==> config.mk <==
export PLATFORM = ihp-sg13g2
export DESIGN_NAME = axis_adder_arbiter
export DESIGN_NICKNAME = d
export VERILOG_FILES = /design/src/rtl/axis_adder_arbiter.sv
export SDC_FILE = /design/constraint.sdc
export NUM_CORES = 1
export LEC_CHECK = 0
export BUFFER_PORTS_ARGS = -buffer_cell sg13g2_buf_2
export CORE_ASPECT_RATIO = 1.4
export CORE_MARGIN = 22
export CORE_UTILIZATION = 37
export DETAILED_ROUTE_END_ITERATION = 10
export PLACE_DENSITY_LB_ADDON = 0.3
export RECOVER_POWER = 50
export SYNTH_ARGS = -nofsm -noshare
export SYNTH_HDL_FRONTEND = slang
export SYNTH_SLANG_ARGS = --single-unit
==> constraint.sdc <==
create_clock -name clk -period 3 [get_ports clk]
set_input_delay 0.3 -clock clk [delete_from_list [all_inputs] [get_ports clk]]
set_output_delay 0.3 -clock clk [all_outputs]
set_load 0.1 [all_outputs]
==> src/rtl/axis_adder_arbiter.sv <==
// axis_adder_arbiter
// Shares one single-transaction AXI-Stream adder among c_NUM_REQ requesters.
// Requesters are granted round-robin. The selected operand pair is issued to
// the adder and the sum is returned tagged with the owner's index. Exactly one
// operation is in flight at a time. Adder results that arrive while idle are
// stale (for example, left in the adder across a reset). They are dropped and
// counted.

module axis_adder_arbiter #(
    parameter int c_WIDTH    = 8,
    parameter int c_NUM_REQ  = 4,
    parameter int c_ID_WIDTH = 2
) (
    input  logic                           clk,
    input  logic                           rst,
    input  logic [c_NUM_REQ*2*c_WIDTH-1:0] s_req_tdata,
    input  logic [c_NUM_REQ-1:0]           s_req_tvalid,
    output logic [c_NUM_REQ-1:0]           s_req_tready,
    output logic [2*c_WIDTH-1:0]           m_add_tdata,
    output logic                           m_add_tvalid,
    input  logic                           m_add_tready,
    input  logic [c_WIDTH-1:0]             s_res_tdata,
    input  logic                           s_res_tvalid,
    output logic                           s_res_tready,
    output logic [c_WIDTH-1:0]             m_axis_tdata,
    output logic [c_ID_WIDTH-1:0]          m_axis_tid,
    output logic                           m_axis_tvalid,
    input  logic                           m_axis_tready,
    output logic [7:0]                     discard_count
);

    localparam int c_PAIR = 2 * c_WIDTH;

    typedef enum logic [1:0] {
        ST_IDLE    = 2'd0,
        ST_ISSUE   = 2'd1,
        ST_WAIT    = 2'd2,
        ST_DELIVER = 2'd3
    } state_t;

    state_t                  state_r;
    logic [c_ID_WIDTH-1:0]   rr_r;
    logic [c_ID_WIDTH-1:0]   grant_r;
    logic [c_PAIR-1:0]       add_data_r;
    logic                    add_vld_r;
    logic [c_WIDTH-1:0]      res_data_r;
    logic [c_ID_WIDTH-1:0]   res_id_r;
    logic                    res_vld_r;
    logic [7:0]              disc_r;

    logic [c_ID_WIDTH-1:0]   grant_s;
    logic                    grant_vld_s;
    logic [c_NUM_REQ-1:0]    req_ready_s;
    logic [c_ID_WIDTH-1:0]   rr_next_s;
    logic [c_PAIR-1:0]       req_data_s [c_NUM_REQ];
    int                      idx_s;

    // The flat operand bus is split into one entry per requester, so the
    // granted pair can be selected with a narrow index.
    for (genvar gi = 0; gi < c_NUM_REQ; gi++) begin : g_req_data
        assign req_data_s[gi] = s_req_tdata[gi*c_PAIR +: c_PAIR];
    end

    // Round-robin search: the first valid requester at or after rr_r, wrapping.
    always_comb begin
        grant_s     = '0;
        grant_vld_s = 1'b0;
        idx_s       = 0;
        for (int k = 0; k < c_NUM_REQ; k++) begin
            idx_s = int'(rr_r) + k;
            if (idx_s >= c_NUM_REQ) begin
                idx_s = idx_s - c_NUM_REQ;
            end else begin
                idx_s = idx_s;
            end
            if (!grant_vld_s && s_req_tvalid[idx_s[c_ID_WIDTH-1:0]]) begin
                grant_s     = idx_s[c_ID_WIDTH-1:0];
                grant_vld_s = 1'b1;
            end else begin
                grant_s     = grant_s;
                grant_vld_s = grant_vld_s;
            end
        end
    end

    // Requester ready is the one-hot grant, offered only while idle.
    always_comb begin
        req_ready_s = '0;
        if (state_r == ST_IDLE && grant_vld_s) begin
            req_ready_s[grant_s] = 1'b1;
        end else begin
            req_ready_s = '0;
        end
    end

    // The pointer after a delivery moves to the requester after the owner, modulo c_NUM_REQ.
    always_comb begin
        if (grant_r == c_ID_WIDTH'(c_NUM_REQ - 1)) begin
            rr_next_s = '0;
        end else begin
            rr_next_s = grant_r + c_ID_WIDTH'(1);
        end
    end

    // Control FSM with the registered stream outputs and the stale-result counter.
    always_ff @(posedge clk) begin
        if (rst) begin
            state_r    <= ST_IDLE;
            rr_r       <= '0;
            grant_r    <= '0;
            add_data_r <= '0;
            add_vld_r  <= 1'b0;
            res_data_r <= '0;
            res_id_r   <= '0;
            res_vld_r  <= 1'b0;
            disc_r     <= 8'd0;
        end else begin
            if (state_r == ST_IDLE && s_res_tvalid && disc_r != 8'hFF) begin
                disc_r <= disc_r + 8'd1;
            end
            case (state_r)
                ST_IDLE: begin
                    if (grant_vld_s) begin
                        add_data_r <= req_data_s[grant_s];
                        grant_r    <= grant_s;
                        add_vld_r  <= 1'b1;
                        state_r    <= ST_ISSUE;
                    end
                end
                ST_ISSUE: begin
                    if (m_add_tready) begin
                        add_vld_r <= 1'b0;
                        state_r   <= ST_WAIT;
                    end
                end
                ST_WAIT: begin
                    if (s_res_tvalid) begin
                        res_data_r <= s_res_tdata;
                        res_id_r   <= grant_r;
                        res_vld_r  <= 1'b1;
                        state_r    <= ST_DELIVER;
                    end
                end
                ST_DELIVER: begin
                    if (m_axis_tready) begin
                        res_vld_r <= 1'b0;
                        rr_r      <= rr_next_s;
                        state_r   <= ST_IDLE;
                    end
                end
                default: begin
                    state_r <= ST_IDLE;
                end
            endcase
        end
    end

    assign s_req_tready  = req_ready_s;
    assign s_res_tready  = (state_r == ST_IDLE) || (state_r == ST_WAIT);
    assign m_add_tdata   = add_data_r;
    assign m_add_tvalid  = add_vld_r;
    assign m_axis_tdata  = res_data_r;
    assign m_axis_tid    = res_id_r;
    assign m_axis_tvalid = res_vld_r;
    assign discard_count = disc_r;

endmodule

==> Word level (Yosys, flattened, before mapping) <==
Index checks and enable logic that the tools add are counted.
{ "word_totals": {"regBits": 42, "inputBits": 81, "elab_cells": 97} }
{ "classes": {"addsub": 9, "n_lt_le_gt_ge": 11, "n_eq_ne": 9, "mux": 38, "bitwise_logic": 1, "reduce_logical": 20} }
{ "ops": {"columns": ["op", "count"], "rows": [
  ["16-bit binary-select mux with 2-bit select", 1],
  ["16-bit 2-to-1 mux", 2],
  ["2-bit 2-to-1 mux", 13],
  ["2-bit by 3-bit less-than comparator with 1-bit output (second input constant)", 5],
  ["1-bit 2-to-1 mux", 13],
  ["3-bit greater-or-equal comparator (second input constant)", 4],
  ["8-bit by 1-bit adder with 8-bit output (second input constant)", 1],
  ["1-bit binary-select mux with 2-bit select", 4],
  ["2-bit != test (second input constant)", 4],
  ["8-bit != test (second input constant)", 1],
  ["2-bit case mux with 4 select lines", 1],
  ["2-bit by 1-bit subtractor with 2-bit output (second input constant)", 4],
  ["1-bit logical AND", 7],
  ["2-bit by 2-bit adder with 3-bit output (second input constant)", 2],
  ["2-bit equality test (second input constant)", 3],
  ["2-bit AND reduction", 3],
  ["3-bit AND reduction", 2],
  ["4-bit 2-to-1 mux", 1],
  ["1-bit case mux with 2 select lines", 2],
  ["4-bit AND reduction", 1],
  ["2-bit nonzero test", 2],
  ["2-bit by 1-bit adder with 3-bit output (second input constant)", 1],
  ["2-bit by 3-bit greater-or-equal comparator with 1-bit output (second input constant)", 1],
  ["1-bit zero test", 3],
  ["other kinds (7)", 7]
]} }

==> Longest topological paths before layout <==
Gate-level depths: netlist (run 1).
{ "depth": {"depth_word": 19, "mapped_depth": 8, "depth_no_buf": 5} }

==> Worst setup path before layout (run 1) <==
OpenSTA, ideal clock, no wires.
{ "synth_timing": {"kind": "in2out", "from": "in s_req_tvalid[2]", "to": "out s_req_tready[0]", "t_arrival_ps": 1818, "required_time_ps": 2700, "path_slack_ps": 882, "stages": 7, "path_buffers": 3, "cell_sequence": "nor2b_2 > or4_1 > buf_8 > nand2_2 > buf_8 > buf_16 > nor3_1"} }
{ "synth_between": {"elab_chain_len": 17} }
{ "synth_lines": {"columns": ["item", "line", "source"], "rows": [
  ["start, declared", "17", "input logic [c_NUM_REQ-1:0] s_req_tvalid,"],
  ["1-bit binary-select mux with 2-bit select", "76", "if (!grant_vld_s && s_req_tvalid[idx_s[c_ID_WIDTH-1:0]]) begin"],
  ["1-bit 2-to-1 mux (implied by the code)", "76", null],
  ["1-bit 2-to-1 mux", "76", null],
  ["1-bit zero test", "76", null],
  ["1-bit logical AND", "76", null],
  ["1-bit 2-to-1 mux", "76", null],
  ["1-bit zero test", "76", null],
  ["1-bit logical AND", "76", null],
  ["1-bit 2-to-1 mux", "76", null],
  ["1-bit zero test", "76", null],
  ["1-bit logical AND", "76", null],
  ["2-bit 2-to-1 mux", "76", null],
  ["2-bit by 3-bit less-than comparator with 1-bit output (implied by the code) / 2-bit by 1-bit greater-or-equal comparator with 1-bit output (equally long branches)", "90", "req_ready_s[grant_s] = 1'b1;"],
  ["1-bit logical AND (implied by the code)", "90", null],
  ["1-bit 2-to-1 mux (implied by the code)", "90", null],
  ["1-bit demux with 2-bit select", "90", null],
  ["4-bit 2-to-1 mux *", "89", "if (state_r == ST_IDLE && grant_vld_s) begin"],
  ["end, declared", "18", "output logic [c_NUM_REQ-1:0] s_req_tready,"]
]} }
Mark *: on every way between the ends. The rest lies on a longest branch, timed or not. The select of a mux whose other input is x is not followed.

==> Worst setup path after layout (run 1) <==
{ "layout_timing": {"from": "in s_req_tvalid[3]", "to": "out s_req_tready[1]"} }
The elaborated chain is that of the path after synthesis.

==> results.md, run 1 <==
Pwr:
- The switching part of the total power is 0.254.
- The worst supply voltage drop on vdd is around 2400 uV.
- The power per cell area is 223 nW/um2.
- The analysis attributes to net switching a power of 0.381 mW.
- The combinational group share of total power is 0.203.
- The internal power is 1.12 mW.
- The share of total power dissipated in the clock network is 0.254.
- After layout, the design draws a total of between 1.5 and 2 mW.
- The part of the power in registers is 0.543.
- For this design the static power due to leakage is 477 nW.

Worst hold path:
- In this run the worst hold path is classified as register to register.

Placed design:
- The count of buffers added on input and output ports is around 120.
- Detailed placement finished with a half-perimeter wire length of 12.2 mm.
- The number of placed instances with taps included is 518.
- The weighted congestion at the end of routability-driven global placement is between 0.5 and 0.6.

CTS:
- The clock network latency to the later pin of the worst-skew pair is 0.18 ns.
- The number of levels in the clock H-tree is 3.
- The clock-pin transition on the worst setup and hold timing paths is around 0.030 ns.
- Buffers inserted during clock tree synthesis total 9.
- The number of buffers inserted by hold repair at cts is 0.
- CTS saw 42 sinks.
- The largest buffer count on any clock path is 2.
- The cell at the root of the clock tree is buf_8.
- TritonCTS built the clock tree.
- After clock tree synthesis, the setup repair step added 0 buffers.
- The post-cts sizing count is 0.

STA:
- For this run, the top clock speed supported by timing is 506 MHz.
- The number of max-fanout violations in the final report is 0.
- At the pin with the least slew margin, the transition time is 0.443 ns.
- The final cycle utilization of the critical path is 0.658.
- The final count of pins violating max slew is 0.
- The number of hold violations in the final report is 0.
- Summed over all failing endpoints, the final setup total negative slack is 0 ns.
- Setup violations remaining at the end of the flow were counted as 0.
- For the final database, setup skew stands at between 0.003 and 0.004 ns.
- The worst slew margin relative to its limit is 0.823.
- The shortest period the worst path allows is 1.97 ns.
- Setup repair after global routing left no endpoint under its margin.

Worst setup path:
- STA classifies the critical path endpoint as a primary output.
- The required arrival time at the worst endpoint is 2.70 ns.
- The startpoint class of the critical path is an input port.
- The critical path is of the input port to primary output type.
- Data arrives at the worst endpoint at 1.67 ns.
- The largest fanout of any net on the critical path is 7.

Logic synthesis:
- The number of unique standard cell types used by synthesis is 34.
- The synthesis warning total is 1.
- The most common cell in the synthesized netlist is nand2_1.
- Of the synthesized area, sequential elements account for 0.392.
- The post-synthesis cell area is 5250 um2.
- The synthesized instance count is 348.
- Counting instances in the post-synthesis netlist gives the leading cell types as nand2_1 (66), dfrbpq_1 (42), nand3_1 (21).
- The share of synthesized area in the top cell type comes to 0.392.
- Of all cell types, the one taking the most synthesized area is dfrbpq_1.
- In the post-synthesis netlist, the biggest area contributors are dfrbpq_1 (39%), nand2_1 (9.1%), mux2_1 (6.2%).
- The number of register bits inferred by synthesis is 42.
- After synthesis, the mean cell area works out to 15.1 um2.
- The main flop type after synthesis is dfrbpq_1.

Die:
- After floorplanning, the core was sized to cover 14000 um2.
- The number of I/O pins is 122.
- In this run the core area contains 37 standard-cell rows.
- From left edge to right edge, the die measures roughly 140 um.
- The vertical die dimension is 185 um.
- The flow inserted 0 tap cells.
- The initial core utilization is 0.374.
- The floorplan step defined a die boundary enclosing 26800 um2.

GRT:
- The number of global-route vias before repair is 3085.
- The first global-routing pass estimated 21.4 mm of wire.
- The routing usage on Metal4 is 0.
- The sum of overflow across all layers after global routing is 0.
- The routing usage on Metal2 is 0.198.
- The global-route layer with the greatest usage is Metal2.
- The number of antenna violations at the first check in global routing is 0.
- In the global route stage, Metal3 resource usage came out at 0.106.
- Entering global routing, the biggest net connects 9 pins.
- The overall routing resource usage is 0.0728.

Layout:
- Counting the fill cells in the layout gives 894.
- In the final layout, the multi-input gates occupy 2770 um2.
- The share of final-layout standard cells stronger than drive strength 1 is 0.189.
- Compared with the post-synthesis result, the final layout area differs by 28.2%.
- 0 antenna diodes ended up in the layout.
- Summing all flip-flop and latch instances after layout gives between 2000 and 2500 um2.
- In the final design database the tool counted 610 nets.
- The non-filler instance count after layout is 533.

Drt:
- The remaining antenna violation count after routing is 0.
- After detailed routing, the total wire length is around 14 mm.
- For this run, design rule violations remaining after detail routing come to 0.
- Using the TritonRoute via totals, the vias-per-cell ratio works out to 5.74.
- The DRC violation total after the first TritonRoute iteration is 169.
- The routed layout has 3057 vias.
- Dividing the detail-routed wire length by the instance count gives approximately 27 um.
- The number of detailed-route iterations in the first pass is 4.

Run status:
- The flow ran to the end, and the final reports show no timing, DRC or antenna violations.

Run:
- The count of maximum capacitance violations is 0.
==> flip-flops by register name, summed over array words and instances, names as in the netlist <==
register       flops
m_add_tdata       16
state_r            2
m_add_tvalid       1
grant_r            2
m_axis_tid         2
discard_count      8
m_axis_tdata       8
rr_r               2
m_axis_tvalid      1
==> power by group through the flow <==
| stage | Combinational (mW) | Sequential (mW) | Clock (mW) |
|---|---|---|---|
| after floorplan | 0.138 | 0.908 | 0 |
| after global placement | 0.308 | 0.821 | 0 |
| after detailed placement | 0.312 | 0.822 | 0 |
| after CTS | 0.313 | 0.815 | 0.391 |
| after global routing | 0.327 | 0.818 | 0.414 |
| final | 0.305 | 0.815 | 0.381 |
==> layout by cell type (no fill, tap or decap), types with 3 or more instances in the layout <==
cell type / instances
o21ai_1: 5
buf_1: 73
inv_1: 17
a21oi_1: 20
nor4_1: 18
a221oi_1: 17
nor2_1: 17
tiehi: 42
buf_2: 84
mux2_1: 18
a21o_1: 16
dfrbpq_1: 42
a22oi_1: 16
and3_1: 17
nor3_1: 8
nand2_1: 66
xnor2_1: 5
nor2_2: 4
or4_1: 3
nand3_1: 21
nor2b_1: 4
buf_8: 9
==> routing by layer <==
metal   routed length (um)  up-vias
Metal3                6000       95
Metal4                 569        0
Metal5                   0        -
Metal1                   -     1612
Metal2                7620     1350
==> per-stage QoR <==
step	hold slack, ns	area (um2)	worst slack, ns	utilization
2_1_floorplan	0.293	5550	0.882	-
3_3_place_gp	0.286	6560	1.19	0.468
3_5_place_dp	0.294	6560	1.06	0.468
4_1_cts	0.285	6810	1.02	0.485
5_1_grt	0.283	6730	0.861	0.480
6_report	0.294	6730	1.03	0.480
==> worst max-delay path: stages <==
cell and delay [ns]:
buf_1 0.13, nor2_2 0.11, or4_1 0.28, nand2_2 0.13
buf_1 0.21, nand2_1 0.15, nor2_1 0.12, buf_2 0.24
==> layout make-up <==
type | count | share of cell area
Multi-Input combinational cell | 266 | 0.412
Clock inverter | 6 | 0.00485
Inverter | 11 | 0.00889
Sequential cell | 42 | 0.306
Clock buffer | 9 | 0.0315
Tie cell | 42 | 0.0453
Timing Repair Buffer | 157 | 0.192
==> cell families (layout without fill, tap and decap cells) <==
| logic type | count (synthesis) | after routing | share of synthesized area |
|---|---|---|---|
| xor+xnor | 5 | 5 | 0.0138 |
| buf+inv | 39 | 183 | 0.0771 |
| mux | 18 | 18 | 0.0622 |
| other cells | 1 | 42 | 0.00138 |
| compound gates | 75 | 75 | 0.165 |
| simple gates | 168 | 168 | 0.289 |
| flops | 42 | 42 | 0.392 |
==> final timing paths <==
path                    from         endpoint  slack, ns  cells past startpoint
min reg2reg    m_axis_tvalid    m_axis_tvalid       0.29                      2
max reg2reg          rr_r[1]   m_add_tdata[8]       1.32                      8
max          s_req_tvalid[3]  s_req_tready[1]       1.03                      8
min            m_axis_tvalid    m_axis_tvalid       0.29                      2
Note: power is estimated with default switching activity, not from simulation.
==> run 2: changes to the inputs <==
ABC_AREA = 1   (was unset)
clock period = 2 ns   (was 3 ns; I/O delays follow)
==> results.md, run 2 <==
Worst setup path:
- The largest fanout of any net on the critical path is 7 (unchanged).
- The worst setup path is launched from a register.
- STA classifies the critical path endpoint as a primary output.
- The required arrival time at the worst endpoint came to 1.80 ns (-0.90 ns).
- The arrival time of the worst setup path came to 1.57 ns (-0.10 ns).
- By startpoint and endpoint, the worst setup path is classified as register to primary output.

CTS:
- The post-CTS repair timing setup buffer count is 0 (unchanged).
- The number of buffers inserted by hold repair at cts was 0 (unchanged).
- The CTS tree is done.
- The number of levels in the clock H-tree is 3 (unchanged).
- The clock sink count is 42 (unchanged).
- The clock-pin transition on the worst setup and hold timing paths is 0.05 ns (+0.02 ns).
- The largest buffer count on any clock path is 2 (unchanged).
- The post-cts sizing count is 0 (unchanged).
- The clock network latency to the later pin of the worst-skew pair is 0.24 ns (+0.06 ns).
- The number of buffers inserted during clock tree synthesis is 9 (unchanged).
- In this run the clock root is driven by a buf_4.

GRT:
- The sum of overflow across all layers after global routing came to 0 (unchanged).
- The number of global-route vias before repair was 3140 (+1.8%).
- The maximum number of pins on one net before global-route repair is 9 (unchanged).
- The number of antenna violations at the first check in global routing is 0 (unchanged).
- The first-pass GRT wire length came to 20.0 mm (-6.7%).
- The overall routing resource usage is 0.0709 (-0.00190).

Placed design:
- The total cell area at the placement stage came to 6440 um2 (-1.9%).
- The number of input and output port buffers inserted is 121 (unchanged).
- The post-detailed-placement half-perimeter wirelength is 11.1 mm (-9.0%).
- The weighted congestion at the end of routability-driven global placement came to 0.609 (+6.0%).

Die:
- The site row count is 36 (-2.7%).
- The area of the core is 13400 um2 (-4.6%).
- The number of I/O pins was 122 (unchanged).
- The die extent in x is 143 um (-1.4%).
- The initial core utilization was 0.376 (+0.00218).
- The vertical die dimension is 182 um (-1.5%).
- The inserted tap cell count was 0 (unchanged).
- The full die area is 26000 um2 (-2.9%).

Layout:
- From synthesis to final layout, the design area changed by 30.3%.
- In the layout the commonest cells are buf_2 (84), nand2_1 (75), buf_1 (62).
- The number of diodes added for antenna fixing is 0 (unchanged).
- The final net count is 658 (+7.9%).
- The cell area after layout is 6570 um2 (-2.5%).
- The share of final-layout standard cells stronger than drive strength 1 is 0.205 (+0.0153).
- The flip-flop count of the largest register after layout was 16 (unchanged).
- Leaving out fill and tap cells, the most frequent cell in the layout is buf_2.
- The fill cell instance count of the final layout is 879 (-1.7%).

Logic synthesis:
- The synthesis warning total is 1 (unchanged).
- The number of register bits inferred by synthesis was 42 (unchanged).
- The cell taking the most area after synthesis is dfrbpq_1.
- The post-synthesis area per instance came to 12.8 um2 (-15%).
- The post-synthesis cell area is 5040 um2 (-4.0%).
- Sorting the synthesized cells by area gives the leading types as dfrbpq_1 (41%), nand2_1 (11%), nand3_1 (8.5%).
- The register area share after synthesis was 0.408 (+0.0163).
- The number of unique standard cell types used by synthesis was 25 (-26%).
- By count the netlist is led by nand2_1 (75), nand3_1 (47), inv_1 (46).
- The main flop type after synthesis is dfrbpq_1.
- In the post-synthesis netlist, the cell with the most instances is nand2_1.
- The synthesized instance count is 395 (+14%).
- The portion of synthesized cell area occupied by the leading cell type is 0.408 (+0.0163).

Drt:
- The DRC violation total after the first TritonRoute iteration is 144 (-15%).
- The per-cell via count in the routed design is 5.19 (-9.6%).
- The routed wire length on Metal4 is 259 um (-54%).
- The detailed-routing wirelength on Metal2 was 6.60 mm (-13%).
- The total length of routed Metal3 wires is 6.24 mm (+4.0%).
- The via total after detailed routing is 3013 (-1.4%).
- The average wire per cell in the routed design is 22.6 um (-15%).
- The final routed DRC violation total is 0 (unchanged).
- The number of detailed-route iterations in the first pass is 4 (unchanged).
- The remaining antenna violation count after routing is 0 (unchanged).
- The final wirelength came to 13.1 mm (-7.7%).
- The highest metal layer carrying signal wires in the routed design is Metal4.

Pwr:
- The worst supply voltage drop on vdd was 5670 uV (+130%).
- The net switching power is 0.896 mW (+140%).
- The share of power burned in the clock network is 0.148 (-0.106).
- The switching part of the total power was 0.347 (+0.0936).
- The leakage power of the design was 444 nW (-7.0%).
- The internal power is 1.68 mW (+50%).
- The power per cell area is 393 nW/um2 (+76%).
- The combinational group share of total power is 0.349 (+0.146).
- The part of the power in registers came to 0.503 (-0.040).

STA:
- Static timing analysis puts the maximum clock frequency at 564 MHz.
- The number of max-fanout violations in the final report is 0 (unchanged).
- The final count of pins violating max slew is 0 (unchanged).
- Setup repair after global routing left no endpoint under its margin.
- The number of hold violations in the final report is 0 (unchanged).
- The number of endpoints failing setup at the final stage came to 0 (unchanged).
- The final cycle utilization of the critical path is 0.887.
- The worst-margin pin slew is 0.457 ns (+0.0132 ns).
- The setup clock skew after layout is 0.00522 ns (+0.00149 ns).
- The worst slew margin relative to its limit is 0.818 (-0.00526).
- The routed design could run at a clock period as short as 1.77 ns.
- The setup TNS after final layout is 0 ns (unchanged).

Run:
- The count of maximum capacitance violations is 0 (unchanged).

Run status:
- The flow ran to the end, and the final reports show no timing, DRC or antenna violations.

Worst hold path:
- The class of the tightest hold or removal check is input port to register.
==> run 2: cell types whose count changed after synthesis, sizes merged, moves of 18 or more <==
cell   change
inv       +37
nand3     +26
nor2b     +18
nor3      +21
mux2      -18
==> run 2: layer usage <==
metal | up-vias | global-route usage
Metal1 | 1635 | -
Metal5 | - | 0
Metal4 | 0 | 0.00214
Metal2 | 1321 | 0.168
Metal3 | 57 | 0.119
==> run 2: stage by stage <==
step	cells	util	power, mW	hold WS [ns]	setup WS (ns)
after floorplan	436	-	2.00	0.286	0.195
after global placement	566	0.481	2.23	0.295	0.288
after detailed placement	566	0.481	2.23	0.308	0.239
after CTS	581	0.493	2.62	0.114	0.0642
after global routing	581	0.490	2.72	0.102	0.0244
final	581	0.490	2.58	0.131	0.226
==> run 2: kinds of logic after synthesis <==
group           synth area share
simple gates               0.376
buf+inv                    0.102
compound gates             0.104
flops                      0.408
xor+xnor                 0.00864
other cells              0.00144
==> run 2: final cells by class <==
type                       count  area, um2  share of cell area
tie                           42        305              0.0464
inverter                      48        265              0.0403
sequential                    42       2060               0.314
clock buffer                   9        131              0.0199
timing repair buffer         151       1310               0.200
clock inverter                 6       32.7             0.00497
multi-input combinational    283       2460               0.375
==> run 2: critical path, stage by stage (launching register included) <==
cell and delay (ns):
dfrbpq_2 0.22, buf_2 0.12, nand2_1 0.09, nand2_2 0.07, inv_1 0.04, nand2_1 0.06
nor2_1 0.08, nor3_2 0.20, nand2_1 0.17, nor2_1 0.10, buf_4 0.19
==> run 2: worst paths after layout <==
check / start / slack, ns / end / cells past startpoint
max: rr_r[0] / 0.23 / s_req_tready[2] / 10
max reg2reg: rr_r[0] / 0.33 / m_add_tdata[13] / 12
min reg2reg: discard_count[7] / 0.32 / discard_count[7] / 2
min: s_res_tdata[4] / 0.13 / m_axis_tdata[4] / 3
==> run 2: power groups by stage <==
| stage | clock (mW) | sequential (mW) | combinational (mW) |
|---|---|---|---|
| after floorplan | 0 | 1.59 | 0.410 |
| after global placement | 0 | 1.31 | 0.914 |
| after detailed placement | 0 | 1.31 | 0.919 |
| after CTS | 0.404 | 1.30 | 0.921 |
| after global routing | 0.432 | 1.30 | 0.979 |
| final | 0.381 | 1.30 | 0.900 |
==> run 3: changes to the inputs <==
RECOVER_POWER = unset   (was 50)
==> results.md, run 3 (synthesized netlist as in run 2, its figures left out) <==
Run status:
- The run finished with clean final reports.

Pwr:
- The switching part of the total power is 0.345 (-0.00200).
- The worst supply voltage drop on vdd was 5430 uV (-4.1%).
- The leakage power of the design is 444 nW (about the same).
- The power per cell area is 392 nW/um2 (-0.17%).
- The internal power came to 1.70 mW (+1.1%).
- The part of the power in registers came to 0.500 (-0.003).
- The net switching power was 0.898 mW (+0.25%).
- The share of power burned in the clock network came to 0.147 (about the same).
- The combinational group share of total power was 0.354 (+0.005).

Layout:
- The flip-flop count of the largest register after layout is 16 (unchanged).
- The number of diodes added for antenna fixing was 0 (unchanged).
- The fill cell instance count of the final layout is 872 (-0.80%).
- Leaving out fill and tap cells, the most frequent cell in the layout is buf_2.
- In the layout the commonest cells are buf_2 (120), nand2_1 (75), inv_1 (52).
- The final net count came to 658 (unchanged).
- The share of final-layout standard cells stronger than drive strength 1 was 0.267 (+0.0620).
- The non-filler instance count after layout is 581 (unchanged).
- The growth of design area from synthesis to finish is 31.6%.

STA:
- The worst slew margin relative to its limit is 0.820 (+0.00160).
- The setup clock skew after layout is 0.00499 ns (-0.000225 ns).
- The number of endpoints failing setup at the final stage is 0 (unchanged).
- The number of hold violations in the final report is 0 (unchanged).
- Setup repair after global routing left no endpoint under its margin.
- The fmax came to 564 MHz (+0.12%).
- The shortest period the worst path allows is 1.77 ns (-0.00212 ns).
- The number of max-fanout violations in the final report is 0 (unchanged).
- The final cycle utilization of the critical path is 0.886 (-0.00106).
- The worst-margin pin slew is 0.453 ns (-0.00401 ns).
- The setup TNS after final layout is 0 ns (unchanged).
- The final count of pins violating max slew is 0 (unchanged).

Worst setup path:
- Among all stages on the critical path, the largest delay is contributed by dfrbpq_2.
- The buffering stage count on the worst path with inverters included is 3 (unchanged).
- The delay contributed by the slowest stage of the critical path came to 0.22 ns (about the same).
- The largest fanout of any net on the critical path is 7 (unchanged).
- Walking the worst path, the cells encountered are buf_2 > nand2_1 > nand2_2 > inv_1 > nand2_1 > nor2_1 > nor3_2 > nand2_1 > nor2_1 > buf_4.
- The kind of end point of the critical path is a primary output.
- In this design, the largest share of critical-path delay is due to simple AND/OR/NAND/NOR gates.
- The required arrival time at the worst endpoint is 1.80 ns (about the same).
- Among the stages of the critical path, the cell type that occurs most often is nand2_1.
- The startpoint class of the critical path is a register.
- The arrival time of the worst setup path is 1.57 ns (about the same).
- The setup path with the least slack is of type register to primary output.

Drt:
- The final routed DRC violation total is 0 (unchanged).
- The DRC violation total after the first TritonRoute iteration came to 135 (-6.3%).
- The average wire per cell in the routed design was 22.6 um (+0.30%).
- The final wirelength is 13.1 mm (+0.30%).
- The routed wire length on Metal4 is 289 um (+12%).
- The topmost layer with routed signal wires is Metal4.
- The via total after detailed routing was 3027 (+0.46%).
- The detailed-routing wirelength on Metal2 is 6.62 mm (+0.30%).
- The total length of routed Metal3 wires is 6.23 mm (-0.19%).
- The number of detailed-route iterations in the first pass was 4 (unchanged).
- The remaining antenna violation count after routing is 0 (unchanged).
- The per-cell via count in the routed design was 5.21 (+0.46%).

CTS:
- The number of buffers inserted during clock tree synthesis is 9 (unchanged).
- TritonCTS built the clock tree.
- The number of levels in the clock H-tree is 3 (unchanged).
- The clock sink count is 42 (unchanged).
- The largest buffer count on any clock path is 2 (unchanged).
- The cell at the root of the clock tree is buf_4.
- The clock-pin transition on the worst setup and hold timing paths came to 0.05 ns (about the same).
- The clock network latency to the later pin of the worst-skew pair is 0.24 ns (about the same).

GRT:
- The overall routing resource usage is 0.0709 (unchanged).
- The first-pass GRT wire length is 20.0 mm (unchanged).
- The sum of overflow across all layers after global routing is 0 (unchanged).
- The maximum number of pins on one net before global-route repair is 9 (unchanged).
- The number of global-route vias before repair is 3140 (unchanged).
- The number of antenna violations at the first check in global routing is 0 (unchanged).

Die:
- The area of the core is 13400 um2 (unchanged).
- The vertical die dimension is 182 um (unchanged).
- The initial core utilization is 0.376 (unchanged).
- The inserted tap cell count is 0 (unchanged).
- The full die area is 26000 um2 (unchanged).
- The die extent in x is 143 um (unchanged).
- The number of I/O pins is 122 (unchanged).
- The site row count came to 36 (unchanged).

Placed design:
- The weighted congestion at the end of routability-driven global placement is 0.609 (unchanged).
- The post-detailed-placement half-perimeter wirelength is 11.1 mm (unchanged).
- The number of input and output port buffers inserted came to 121 (unchanged).
- The number of placed instances with taps included came to 566 (unchanged).

Run:
- The count of maximum capacitance violations is 0 (unchanged).

Worst hold path:
- The class of the tightest hold or removal check is input port to register.
run 3: cell types whose count changed in the layout (fill, tap and decap cells not counted):
cell | previous run | this run
buf_1 | 62 | 26
buf_2 | 84 | 120
run 3: power groups by stage:
stage	clock (mW)	sequential, mW	combinational [mW]
after floorplan	0	1.59	0.410
after global placement	0	1.31	0.914
after detailed placement	0	1.31	0.919
after CTS	0.404	1.30	0.921
after global routing	0.432	1.31	0.998
final	0.381	1.30	0.920
run 3: per-stage QoR:
step	util	setup slack, ns	area (um2)	hold slack (ns)	power, mW
after floorplan	-	0.195	5340	0.286	2.00
after global placement	0.481	0.288	6440	0.295	2.23
after detailed placement	0.481	0.239	6440	0.308	2.23
after CTS	0.493	0.0642	6600	0.114	2.62
after global routing	0.495	0.0244	6630	0.102	2.74
final	0.495	0.228	6630	0.131	2.60
run 3: path summary, 6_finish.rpt:
| path | from | end | slack, ns | cells past startpoint |
|---|---|---|---|---|
| hold reg to reg | m_add_tvalid | m_add_tvalid | 0.32 | 2 |
| setup / recovery | rr_r[0] | s_req_tready[2] | 0.23 | 10 |
| hold / removal | s_res_tdata[4] | m_axis_tdata[4] | 0.13 | 3 |
| setup reg to reg | rr_r[0] | m_add_tdata[13] | 0.34 | 12 |
run 3: tightest hold or removal path, stage by stage:
cell     delay (ns)
buf_2          0.06
inv_1          0.03
a21oi_1        0.05
run 3: area by class of cell:
class | count | area, um2 | share of cell area
Clock buffer | 9 | 131 | 0.0197
Multi-Input combinational cell | 283 | 2460 | 0.371
Clock inverter | 6 | 32.7 | 0.00492
Timing Repair Buffer | 151 | 1380 | 0.208
Tie cell | 42 | 305 | 0.0460
Inverter | 48 | 265 | 0.0399
Sequential cell | 42 | 2060 | 0.311
run 3: timing repair:
action                                  in CTS  in global routing
gates resized for setup                      0                  7
endpoints found under the setup margin       0                  3
hold buffers                                 0                  0
hold endpoints to repair                     0                  0
setup buffers                                0                  0
run 3: metal layers:
layer   global-route usage  up-vias
Metal5                   0        -
Metal4             0.00214        0
Metal3               0.119       61
Metal2               0.168     1333
Metal1                   -     1633
